--- config.mk ---
export PLATFORM = ihp-sg13g2
export DESIGN_NAME = dac_cmd_sched
export DESIGN_NICKNAME = d
export VERILOG_FILES = /design/src/rtl/dac_cmd_sched.sv
export SDC_FILE = /design/constraint.sdc
export NUM_CORES = 1
export LEC_CHECK = 0
export BUFFER_PORTS_ARGS = -buffer_cell sg13g2_buf_2
export CELL_PAD_IN_SITES_DETAIL_PLACEMENT = 2
export CELL_PAD_IN_SITES_GLOBAL_PLACEMENT = 2
export CORE_MARGIN = 30
export CORE_UTILIZATION = 30
export CTS_CLUSTER_SIZE = 5
export DETAILED_ROUTE_END_ITERATION = 8
export PLACE_DENSITY = 0.68
export SETUP_SLACK_MARGIN = 0.3
export SLEW_MARGIN = 20
export SYNTH_ARGS = -nofsm -noshare
export SYNTH_HDL_FRONTEND = slang
export SYNTH_SLANG_ARGS = --single-unit
--- constraint.sdc ---
create_clock -name clk -period 2.7 [get_ports clk]
set_input_delay 0.405 -clock clk [delete_from_list [all_inputs] [get_ports clk]]
set_output_delay 0.405 -clock clk [all_outputs]
set_load 0.01 [all_outputs]
--- src/rtl/dac_cmd_sched.sv ---
// rtl/dac_cmd_sched.sv - round-robin scheduler sharing one DAC write port between axis current commands
// Define DAC_WATCHDOG_EN to add per-axis command watchdogs that park stale axes (adds wd_trip).
module dac_cmd_sched #(
   parameter int          NUM_CH      = 4,
   parameter int          ACK_TIMEOUT = 64,
   parameter logic [15:0] PARK_CODE   = 16'h8000
`ifdef DAC_WATCHDOG_EN
   ,
   parameter logic [23:0] WD_CYCLES   = 24'd491520
`endif
) (
   input  logic                  clk,
   input  logic                  rstn,
   input  logic [NUM_CH-1:0]     ctrl_enable,
   input  logic [NUM_CH-1:0]     cmd_ready,
   input  logic [16*NUM_CH-1:0]  cmd_data,
   input  logic                  dac_busy,
   output logic                  dac_start,
   output logic [2:0]            dac_ch,
   output logic [15:0]           dac_data,
   output logic [NUM_CH-1:0]     pending,
   output logic [NUM_CH-1:0]     overrun,
   output logic                  ack_err,
`ifdef DAC_WATCHDOG_EN
   output logic [NUM_CH-1:0]     wd_trip,
`endif
   input  logic                  err_clr
);

   localparam int CW  = (NUM_CH > 1) ? $clog2(NUM_CH) : 1;
   localparam int CW1 = CW + 1;
   localparam int AW  = $clog2(ACK_TIMEOUT + 1);

   typedef enum logic [1:0] {IDLE, ISSUE, WAIT_HI, WAIT_LO} state_t;

   state_t            state, state_nxt;
   logic [NUM_CH-1:0] rdy_s1, rdy_s2, rdy_d;
   logic [NUM_CH-1:0] en_s1, en_s2, en_d;
   logic [NUM_CH-1:0] cap, park, park_load, load, issue_mask, ovr_set, wd_fire;
   logic [15:0]       slot [NUM_CH];
   logic [CW-1:0]     rr, sel;
   logic [CW1-1:0]    sum;
   logic [AW-1:0]     ack_cnt;
   logic              issue, ack_to;

   always_ff @(posedge clk or negedge rstn) begin
      if (!rstn) begin
         rdy_s1 <= '0;
         rdy_s2 <= '0;
         rdy_d  <= '0;
         en_s1  <= '0;
         en_s2  <= '0;
         en_d   <= '0;
      end else begin
         rdy_s1 <= cmd_ready;
         rdy_s2 <= rdy_s1;
         rdy_d  <= rdy_s2;
         en_s1  <= ctrl_enable;
         en_s2  <= en_s1;
         en_d   <= en_s2;
      end
   end

   // The enable gate keeps capture and park mutually exclusive on an axis.
   assign cap  = rdy_s2 & ~rdy_d & en_s2;
   assign park = en_d & ~en_s2;

   // First pending axis at or after rr; scanning downward lets the nearest one win.
   always_comb begin
      sel = '0;
      sum = '0;
      for (int i = NUM_CH - 1; i >= 0; i--) begin
         sum = {1'b0, rr} + CW1'(i);
         if (sum >= CW1'(NUM_CH))
            sum = sum - CW1'(NUM_CH);
         if (pending[sum[CW-1:0]])
            sel = sum[CW-1:0];
      end
   end

   always_ff @(posedge clk or negedge rstn) begin
      if (!rstn)
         state <= IDLE;
      else
         state <= state_nxt;
   end

   always_comb begin
      state_nxt = state;
      issue     = 1'b0;
      ack_to    = 1'b0;
      dac_start = 1'b0;
      case (state)
         IDLE: begin
            if (|pending && !dac_busy) begin
               issue     = 1'b1;
               state_nxt = ISSUE;
            end
         end
         ISSUE: begin
            dac_start = 1'b1;
            state_nxt = WAIT_HI;
         end
         WAIT_HI: begin
            if (dac_busy)
               state_nxt = WAIT_LO;
            else if (ack_cnt == AW'(ACK_TIMEOUT - 1)) begin
               ack_to    = 1'b1;
               state_nxt = IDLE;
            end
         end
         WAIT_LO: begin
            if (!dac_busy)
               state_nxt = IDLE;
         end
         default: state_nxt = IDLE;
      endcase
   end

   always_ff @(posedge clk or negedge rstn) begin
      if (!rstn)
         ack_cnt <= '0;
      else if (state != WAIT_HI)
         ack_cnt <= '0;
      else
         ack_cnt <= ack_cnt + AW'(1);
   end

   always_comb begin
      issue_mask = '0;
      if (issue)
         issue_mask[sel] = 1'b1;
      park_load = park | wd_fire;
      load      = park_load | cap;
      ovr_set   = cap & pending & ~issue_mask;
   end

   // The grant reads the slot before any same-cycle capture lands; capture re-sets pending.
   always_ff @(posedge clk or negedge rstn) begin
      if (!rstn) begin
         dac_ch   <= '0;
         dac_data <= 16'h8000;
         rr       <= '0;
         pending  <= '0;
         overrun  <= '0;
         ack_err  <= 1'b0;
         for (int k = 0; k < NUM_CH; k++)
            slot[k] <= 16'h8000;
      end else begin
         if (issue) begin
            dac_ch   <= 3'(sel);
            dac_data <= slot[sel];
            rr       <= (sel == CW'(NUM_CH - 1)) ? '0 : sel + CW'(1);
         end
         pending <= (pending & ~issue_mask) | load;
         overrun <= (overrun & ~{NUM_CH{err_clr}}) | ovr_set;
         ack_err <= (ack_err & ~err_clr) | ack_to;
         for (int k = 0; k < NUM_CH; k++) begin
            if (park_load[k])
               slot[k] <= PARK_CODE;
            else if (cap[k])
               slot[k] <= cmd_data[16*k +: 16];
         end
      end
   end

`ifdef DAC_WATCHDOG_EN
   logic [23:0] wd_cnt [NUM_CH];

   always_comb begin
      wd_fire = '0;
      for (int k = 0; k < NUM_CH; k++)
         wd_fire[k] = en_s2[k] & ~cap[k] & (wd_cnt[k] == WD_CYCLES - 24'd1);
   end

   // Counter saturates at WD_CYCLES so a stale axis parks only once until its next command.
   always_ff @(posedge clk or negedge rstn) begin
      if (!rstn) begin
         wd_trip <= '0;
         for (int k = 0; k < NUM_CH; k++)
            wd_cnt[k] <= '0;
      end else begin
         wd_trip <= (wd_trip & ~{NUM_CH{err_clr}}) | wd_fire;
         for (int k = 0; k < NUM_CH; k++) begin
            if (cap[k])
               wd_cnt[k] <= '0;
            else if (en_s2[k] && wd_cnt[k] != WD_CYCLES)
               wd_cnt[k] <= wd_cnt[k] + 24'd1;
         end
      end
   end
`else
   assign wd_fire = '0;
`endif

endmodule

After elaboration in Yosys (flattened, before gate mapping):

Index checks and enable logic that the tools add are counted.
Widths: inputs -> output; s select.

* add/sub/neg operators: 9
* magnitude comparators: 11
* eq/ne operators: 9
* muxes and demuxes: 43
* bitwise gates (word level): 18
* reductions and logical operators: 10

Operators by type and width (count)
* $mux 16: 10
* $bmux 16 s2: 1
* $and 4x4->4: 7
* $mux 2: 13
* $not 4->4: 4
* $lt 2x3->1 const B: 5
* $ge 3x3->1 const B: 4
* $or 4x4->4: 3
* $mux 1: 11
* $bmux 1 s2: 4
* $pmux 2 s4: 1
* $reduce_bool 2->1: 4
* $sub 2x1->2 const B: 4
* $add 7x1->7 const B: 1
* $eq 7x6->1 const B: 1
* $mux 7: 1
* $add 2x2->3 const B: 2
* $eq 2x2->1 const B: 3
* $ne 2x2->1 const B: 3
* $mux 4: 1
* $reduce_or 4->1: 1
* $add 2x1->3 const B: 1
* $ge 2x3->1 const B: 1
* $ne 3x3->1 const B: 1
* other kinds (12): 13

* register bits: 126
* logic and storage cells: 118

Longest topological paths before layout:

Gate-level depths: netlist (run 1).

* depth in word-level cells: 17
* gate-level depth with buffers: 10
* gate-level depth less buffers: 5

Worst setup path before layout (run 1):

Ideal clock, no wire load.

* path kind: input to register
* start point: input port dac_busy
* end point: register dac_data[10]
* arrival time: 1.115 ns
* setup slack: 1.464 ns
* stages: 7
* buffers on the path: 2
* path through: nor3_1 -> nand2b_1 -> or3_1 -> buf_8 -> buf_16 -> a21o_2 -> nand4_1

* longest elaborated chain between the ends: 4

RTL lines
* from (decl): RTL line 17 `input logic dac_busy,`
* $logic_not 1->1
* $logic_and 1x1->1: RTL line 95 `if (|pending && !dac_busy) begin`
* $mux 1: RTL line 95
* $mux 1: RTL line 93 `case (state)`
* to (signal assigned): RTL line 152 `dac_data <= slot[sel];`
* to (decl): RTL line 20 `output logic [15:0] dac_data,`

Every way passes these cells.
A chain may end at the register's enable or synchronous reset.

Worst setup path after layout (run 1):

* start point: register pending[2]
* end point: register dac_data[10]

* longest elaborated chain between the ends: 10
* elaborated cells between the ends (all ways): 20

RTL lines
* from (decl): RTL line 21 `output logic [NUM_CH-1:0] pending,`
* from (signal assigned): RTL line 155 `pending <= (pending & ~issue_mask) | load;`
* $bmux 1 s2: RTL line 76 `if (pending[sum[CW-1:0]])`
* $mux 1 (not written as such): RTL line 76
* $mux 2 (4 in series): RTL line 76
* $not 2->3 (not written as such): RTL line 152
* $bmux 16 s2: RTL line 152
* $mux 16 (not written as such) (2 in series): RTL line 152

Parallel ways exist; a longest one is shown, timed or not. The select of a mux whose other input is x is not followed.

==> results of run 1 <==
per-stage QoR:
stage	area, um^2	power, W	std cells	utilization (%)
after floorplan	10500	0.00391	556	-
after global placement	11300	0.00401	686	32.7
after detailed placement	11300	0.00407	686	32.7
after CTS	12800	0.00654	737	37.1
after global routing	12800	0.00678	737	37.1
final	12800	0.00650	737	37.1
how the worst max path moves through the flow:
| stage | end | slack (ps) | depth (start not counted) | from |
|---|---|---|---|---|
| 2_1_floorplan | dac_data[10] | 1460 | 7 | dac_busy |
| 3_3_place_gp | dac_data[9] | 970 | 8 | dac_busy |
| 3_5_place_dp | dac_data[8] | 880 | 8 | dac_busy |
| 4_1_cts | dac_data[10] | 1040 | 7 | pending[2] |
| 5_1_grt | dac_data[8] | 870 | 7 | pending[2] |
| 6_report | dac_data[10] | 1020 | 7 | pending[2] |
power breakdown:
group,switching [W],internal [W]
clock,0.000695,0.00175
sequential,0.000140,0.00284
combinational,0.000711,0.000361
total,0.00155,0.00496
sequential cells by signal (all words and copies together) (netlist names):
register,flops
rdy_s1,4
ack_cnt,7
en_s1,4
rdy_d,4
slot,64
state,2
dac_ch,2
pending,4
rr,2
ack_err,1
dac_data,16
en_d,4
en_s2,4
rdy_s2,4
overrun,4
critical path: stages, from the launching register on:
cell and delay (ps):
dfrbpq_1 260, nor2b_2 130, a221oi_1 240, or2_1 240, buf_1 200, buf_1 210
nand4_1 200, nand4_1 80
logic make-up after synthesis:
kind of cell	share of synthesized area, %
compound gates	13.6
xor+xnor	0.833
buf+inv	9.64
flops	59.1
mux	0.191
other cells	0.0694
simple gates	16.6
placed cells by master, fill, tap and decap left out:
master / instances
dfrbpq_1: 126
buf_2: 104
inv_1: 76
buf_1: 68
nand4_1: 66
a22oi_1: 60
nand2_1: 43
buf_8: 33
nor2_1: 25
nor2b_1: 19
o21ai_1: 18
a221oi_1: 17
buf_16: 16
nand2b_1: 10
a21o_1: 10
a21o_2: 9
a21oi_2: 5
nand3b_1: 4
nor3_2: 4
xnor2_1: 4
a21oi_1: 3
or3_1: 2
or2_1: 2
xor2_1: 2
nand3_1: 2
mux2_2: 1
nand2b_2: 1
nand2_2: 1
and3_2: 1
nor2b_2: 1
nor4_1: 1
nor3_1: 1
and4_1: 1
tielo: 1
area by class of cell:
type                            instances  share of cell area (%)
Timing Repair Buffer                  172                    11.2
Multi-Input combinational cell        313                    25.5
Clock inverter                          2                  0.0850
Sequential cell                       126                    48.2
Inverter                               74                    3.15
Clock buffer                           49                    11.8
Tie cell                                1                  0.0567
per-layer routing:
metal | up-vias | track usage, % | wire length, um
Metal5 | - | 0 | 0
Metal1 | 2435 | - | -
Metal3 | 36 | 9.00 | 11200
Metal2 | 2169 | 15.1 | 15400
Metal4 | 0 | 0 | 169
cells in the mapped netlist, drive strengths merged (2+ instances only):
cell type  instances  area [um^2]
o21ai             18          163
nor3               5         74.4
a21o              19          258
nand2             44          323
or2                2         18.1
nand3              2         18.1
buf               42          604
or3                2         25.4
nand3b             4         50.8
inv               74          403
xnor2              4         58.1
nor2b             20          185
a221oi            17          247
nand4             66          719
a21oi              8         99.8
a22oi             60          651
dfrbpq           126         6170
nand2b            11          105
nor2              25          181
xor2               2         29.0
==> out/results.txt, run 1 <==
Tap Cells - 0
Clock sinks - 126
Core Rows - 49
Peak supply drop - 0.0106 V
Fill cells - 2,290
Total Routing Usage GR - 5.87%
Hold Crit Depth - 1
Final hold vios - 0
Post-CTS Setup Bufs - 0
Detailed Route Iter0 Violations - 223
Deepest clock path buffer count - 3
Crit share post-route - 62.4%
Share of cells above drive strength 1 - 23.9%
DIE HEIGHT - 247 um
R2r endpoint - dac_data[10]
Fin crit period - 1680 ps
Via count - 4,640
Initial antenna violation count - 0
Cell Pwr Density - 508 mW/mm^2
Mapped Cells - 556
Pre-CTS setup slack - 882 ps
Crit path required time - 2940 ps
Gpl congestion - 0.536
Hold Path Sink - en_s1[0]
PostCTS Resize Cnt - 0
Crit path setup slack, layout - 1020 ps
Largest net degree at the start of global routing - 17
Final nets - 813
Leak - 1420 nW
First-pass GRT wire length - 40,400 um
WL/cell - 36.3 um
Flops & latches, synth - 126
Maximum clock rate - 594 MHz
CP Launch Type - register
Htree depth - 5
DP Wirelength - 21,500 um
Register area - 0.00617 mm^2
R2R Path Start - pending[2]
CTS tree - built
Net Count, Synth - 632
Setup CP Type - reg2reg
Failing checks - fanout limit
Synthesized area - 0.0105 mm^2
WHS - 125 ps
# DRC - 0
Setup TNS Final - 0 ps
Congestion Overflow GR - 0
Setup Viol. Count Final - 0
Main synth FF type - dfrbpq_1
CP Data Arrival Time - 1930 ps
Clock Latency Late Sink - 370 ps
TritonCTS buffer count - 49
Register area share after synthesis - 59.1%
Root buffer cell - buf_8
Vias in the first global route - 5,302
Slew @ Worst Pin - 364 ps
Clock Skews - 6.12 ps
RSZ-0062 raised after global routing - no
Status - finished, violations left
Final ANT Viol Nets - 0
Worst reg2reg setup slack - 1020 ps
Element type at the critical path end - register
Core Area - 0.0345 mm^2
Tightest Hold Check Type - in2reg
Hold Crit Start - ctrl_enable[0]
Diode count - 0
Initial Utilization - 30.3%
CP max FO - 8
Area occupied by multi-input gates - 0.00327 mm^2
DRT Wirelength - 26,800 um
Clk slew on worst S/H paths - 20 ps
Die area - 0.0608 mm^2
Hold Buf Count CTS - 0
P&R area growth vs syn - 22.5%
Max-slew violation count - 0
Synth unique cells - 35
Pre-antenna DRT Iters - 4
Ports - 105
Max cap viols - 0
Via density - 6.30
R2r worst-path depth - 7
Slew HR - 85.5%
Max-fanout violation count - 1
Die Wd - 247 um
Yosys synthesis warning count - 1
Mean Syn Cell Area - 18.8 um^2
I/O Buffers - 103
No activity file was read; power rests on OpenSTA's default activity.
==> run 2: changes to the inputs <==
==> constraint.sdc (replaced) <==
create_clock -name clk -period 1.7 [get_ports clk]
set_input_delay 0.255 -clock clk [delete_from_list [all_inputs] [get_ports clk]]
set_output_delay 0.255 -clock clk [all_outputs]
set_load 0.01 [all_outputs]
==> run 2 against run 1 <==
Compared with the run above:
- the flow still finishes with violations (fanout limit)
- highest routed layer unchanged
- sequential power increased by 59%
- critical path depth increased by 1
- worst setup slack got worse by 680 ps
==> out/results.txt, run 2 (same netlist as run 1, synthesis figures left out) <==
Clock Latency Late Sink - 370 ps (about the same)
Tightest Hold Check Type - in2reg
Htree depth - 5 (unchanged)
RSZ-0062 raised after global routing - yes
Setup TNS Final - 0 ps (unchanged)
Final nets - 849 (+4.4%)
Hold Crit Start - cmd_data[15]
Setup CP Type - reg2reg
Wire length on Metal2 - 16,000 um (+3.4%)
Metal3 WL - 11,900 um (+6.8%)
Die area - 0.0608 mm^2 (unchanged)
P&R area growth vs syn - 26.5%
Worst reg2reg setup slack - 330 ps (-680 ps)
Congestion Overflow GR - 0 (unchanged)
Crit share post-route - 80.5% (+18 points)
GRT Metal2 Usage - 15.6% (+0.51 points)
Max-fanout violation count - 1 (unchanged)
Slew @ Worst Pin - 295 ps (-68.9 ps)
Via density - 6.32 (+0.46%)
First-pass GRT wire length - 41,200 um (+2.0%)
Hold Path Sink - slot[63]
Cell Pwr Density - 803 mW/mm^2 (+58%)
Biggest register - slot
TritonCTS buffer count - 49 (unchanged)
Ports - 105 (unchanged)
Max cap viols - 0 (unchanged)
Crit path required time - 1920 ps (-1020 ps)
DIE HEIGHT - 247 um (unchanged)
Placed insts - 697 (+1.6%)
Via count - 4,889 (+5.4%)
Total power - 0.0106 W (+63%)
Diode count - 0 (unchanged)
Die Wd - 247 um (unchanged)
Final hold vios - 0 (unchanged)
Hold Crit Depth - 2 (+1)
Max reg flops - 64 (unchanged)
Commonest non-fill, non-tap cells in the layout - 124 x dfrbpq_1, 116 x buf_2, 81 x buf_1
Element type at the critical path end - register
Failing checks - fanout limit
Setup Viol. Count Final - 0 (unchanged)
Peak supply drop - 0.0146 V (+38%)
Initial antenna violation count - 0 (unchanged)
Largest net degree at the start of global routing - 17 (unchanged)
R2R Path Start - pending[2]
Clk slew on worst S/H paths - 20 ps (about the same)
Root buffer cell - buf_8
Share of cells above drive strength 1 - 25.6% (+1.7 points)
# DRC - 0 (unchanged)
CP Data Arrival Time - 1590 ps (-340 ps)
Gpl congestion - 0.535 (about the same)
DRT Wirelength - 28,100 um (+4.9%)
Top Registers - slot x64, dac_data x16, ack_cnt x7
Top Usage Layer GRT - Metal2
Status - finished, violations left
Max-slew violation count - 0 (unchanged)
Final ANT Viol Nets - 0 (unchanged)
CTS tree - built
R2r worst-path depth - 8 (+1)
Detailed Route Iter0 Violations - 250 (+12%)
I/O Buffers - 103 (unchanged)
Metal4 Use GR - 0% (unchanged)
Clock Skews - 6.24 ps (+0.119 ps)
CP Launch Type - register
R2r endpoint - dac_data[10]
Commonest non-fill, non-tap cell in the layout - dfrbpq_1
Total Routing Usage GR - 6.02% (+0.16 points)
Maximum clock rate - 731 MHz (+23%)
Fin crit period - 1370 ps (-316 ps)
Metal3 GRT Util - 9.16% (+0.16 points)
Tap Cells - 0 (unchanged)
Initial Utilization - 30.3% (unchanged)
CP max FO - 8 (unchanged)
Vias in the first global route - 5,358 (+1.1%)
Metal4 Routed Length - 185 um (+9.5%)
WHS - 33.0 ps (-92.1 ps)
DP Wirelength - 21,800 um (+1.5%)
Slew HR - 88.2% (+2.7 points)
Core Area - 0.0345 mm^2 (unchanged)
Deepest clock path buffer count - 3 (unchanged)
WL/cell - 36.3 um (about the same)
Leak - 1400 nW (-1.3%)
Final Util - 38.3% (+1.2 points)
Layout Cells excl Fill - 773 (+4.9%)
Pre-antenna DRT Iters - 4 (unchanged)
Clock sinks - 126 (unchanged)
Core Rows - 49 (unchanged)
==> run 2: changes by cell type in the layout (fill, tap and decap cells not counted), sizes merged <==
| cell | previous run | this run |
|---|---|---|
| buf | 221 | 248 |
| dlygate4sd3 | 0 | 9 |
==> run 2: worst max path at each step <==
stage                     startpoint            to  slack (ps)  depth (start not counted)
after floorplan           pending[1]  dac_data[10]         500                         10
after global placement    pending[0]   dac_data[9]         280                          7
after detailed placement  pending[0]  dac_data[10]         200                          7
after CTS                 pending[0]  dac_data[10]         320                          7
after global routing           rr[1]  dac_data[10]         260                          6
final                     pending[2]  dac_data[10]         330                          8
==> run 2: what timing repair did <==
item                                    CTS  global route
pin swaps                                 3             6
setup buffers                             7             9
gates cloned                              0             0
gates resized for setup                   6            12
endpoints found under the setup margin   16            22
hold endpoints to repair                  8             1
hold buffers                              8             1
==> run 2: layer usage <==
metal | part of all wire (%) | vias to the layer above
Metal2 | 57 | 2343
Metal5 | 0 | -
Metal1 | - | 2511
Metal3 | 43 | 35
Metal4 | 0.66 | 0
==> run 2: power by group <==
group	internal [W]	switching, W
logic	0.000740	0.00123
clock network	0.00279	0.00112
registers	0.00452	0.000228
total	0.00804	0.00258
==> run 2: layout make-up <==
cell class	count	area [um^2]
Clock buffer	49	1500
Clock inverter	2	10.9
Fill cell	2281	21300
Inverter	74	403
Multi-Input combinational cell	313	3300
Sequential cell	126	6180
Tie cell	1	7.26
Timing Repair Buffer	208	1830
==> run 2: through the flow <==
stage          cell area [um^2]  setup slack [ps]
3_3_place_gp              11400               278
6_report                  13200               331
3_5_place_dp              11400               199
5_1_grt                   13200               261
4_1_cts                   13100               320
2_1_floorplan             10500               499
==> run 2: critical path: stages (launching register included) <==
cell      delay [ps]
dfrbpq_1         210
buf_1            170
buf_1            170
buf_2            150
nand2_1           60
nor2_1            40
a221oi_1         130
a21o_2           170
nand4_1          140
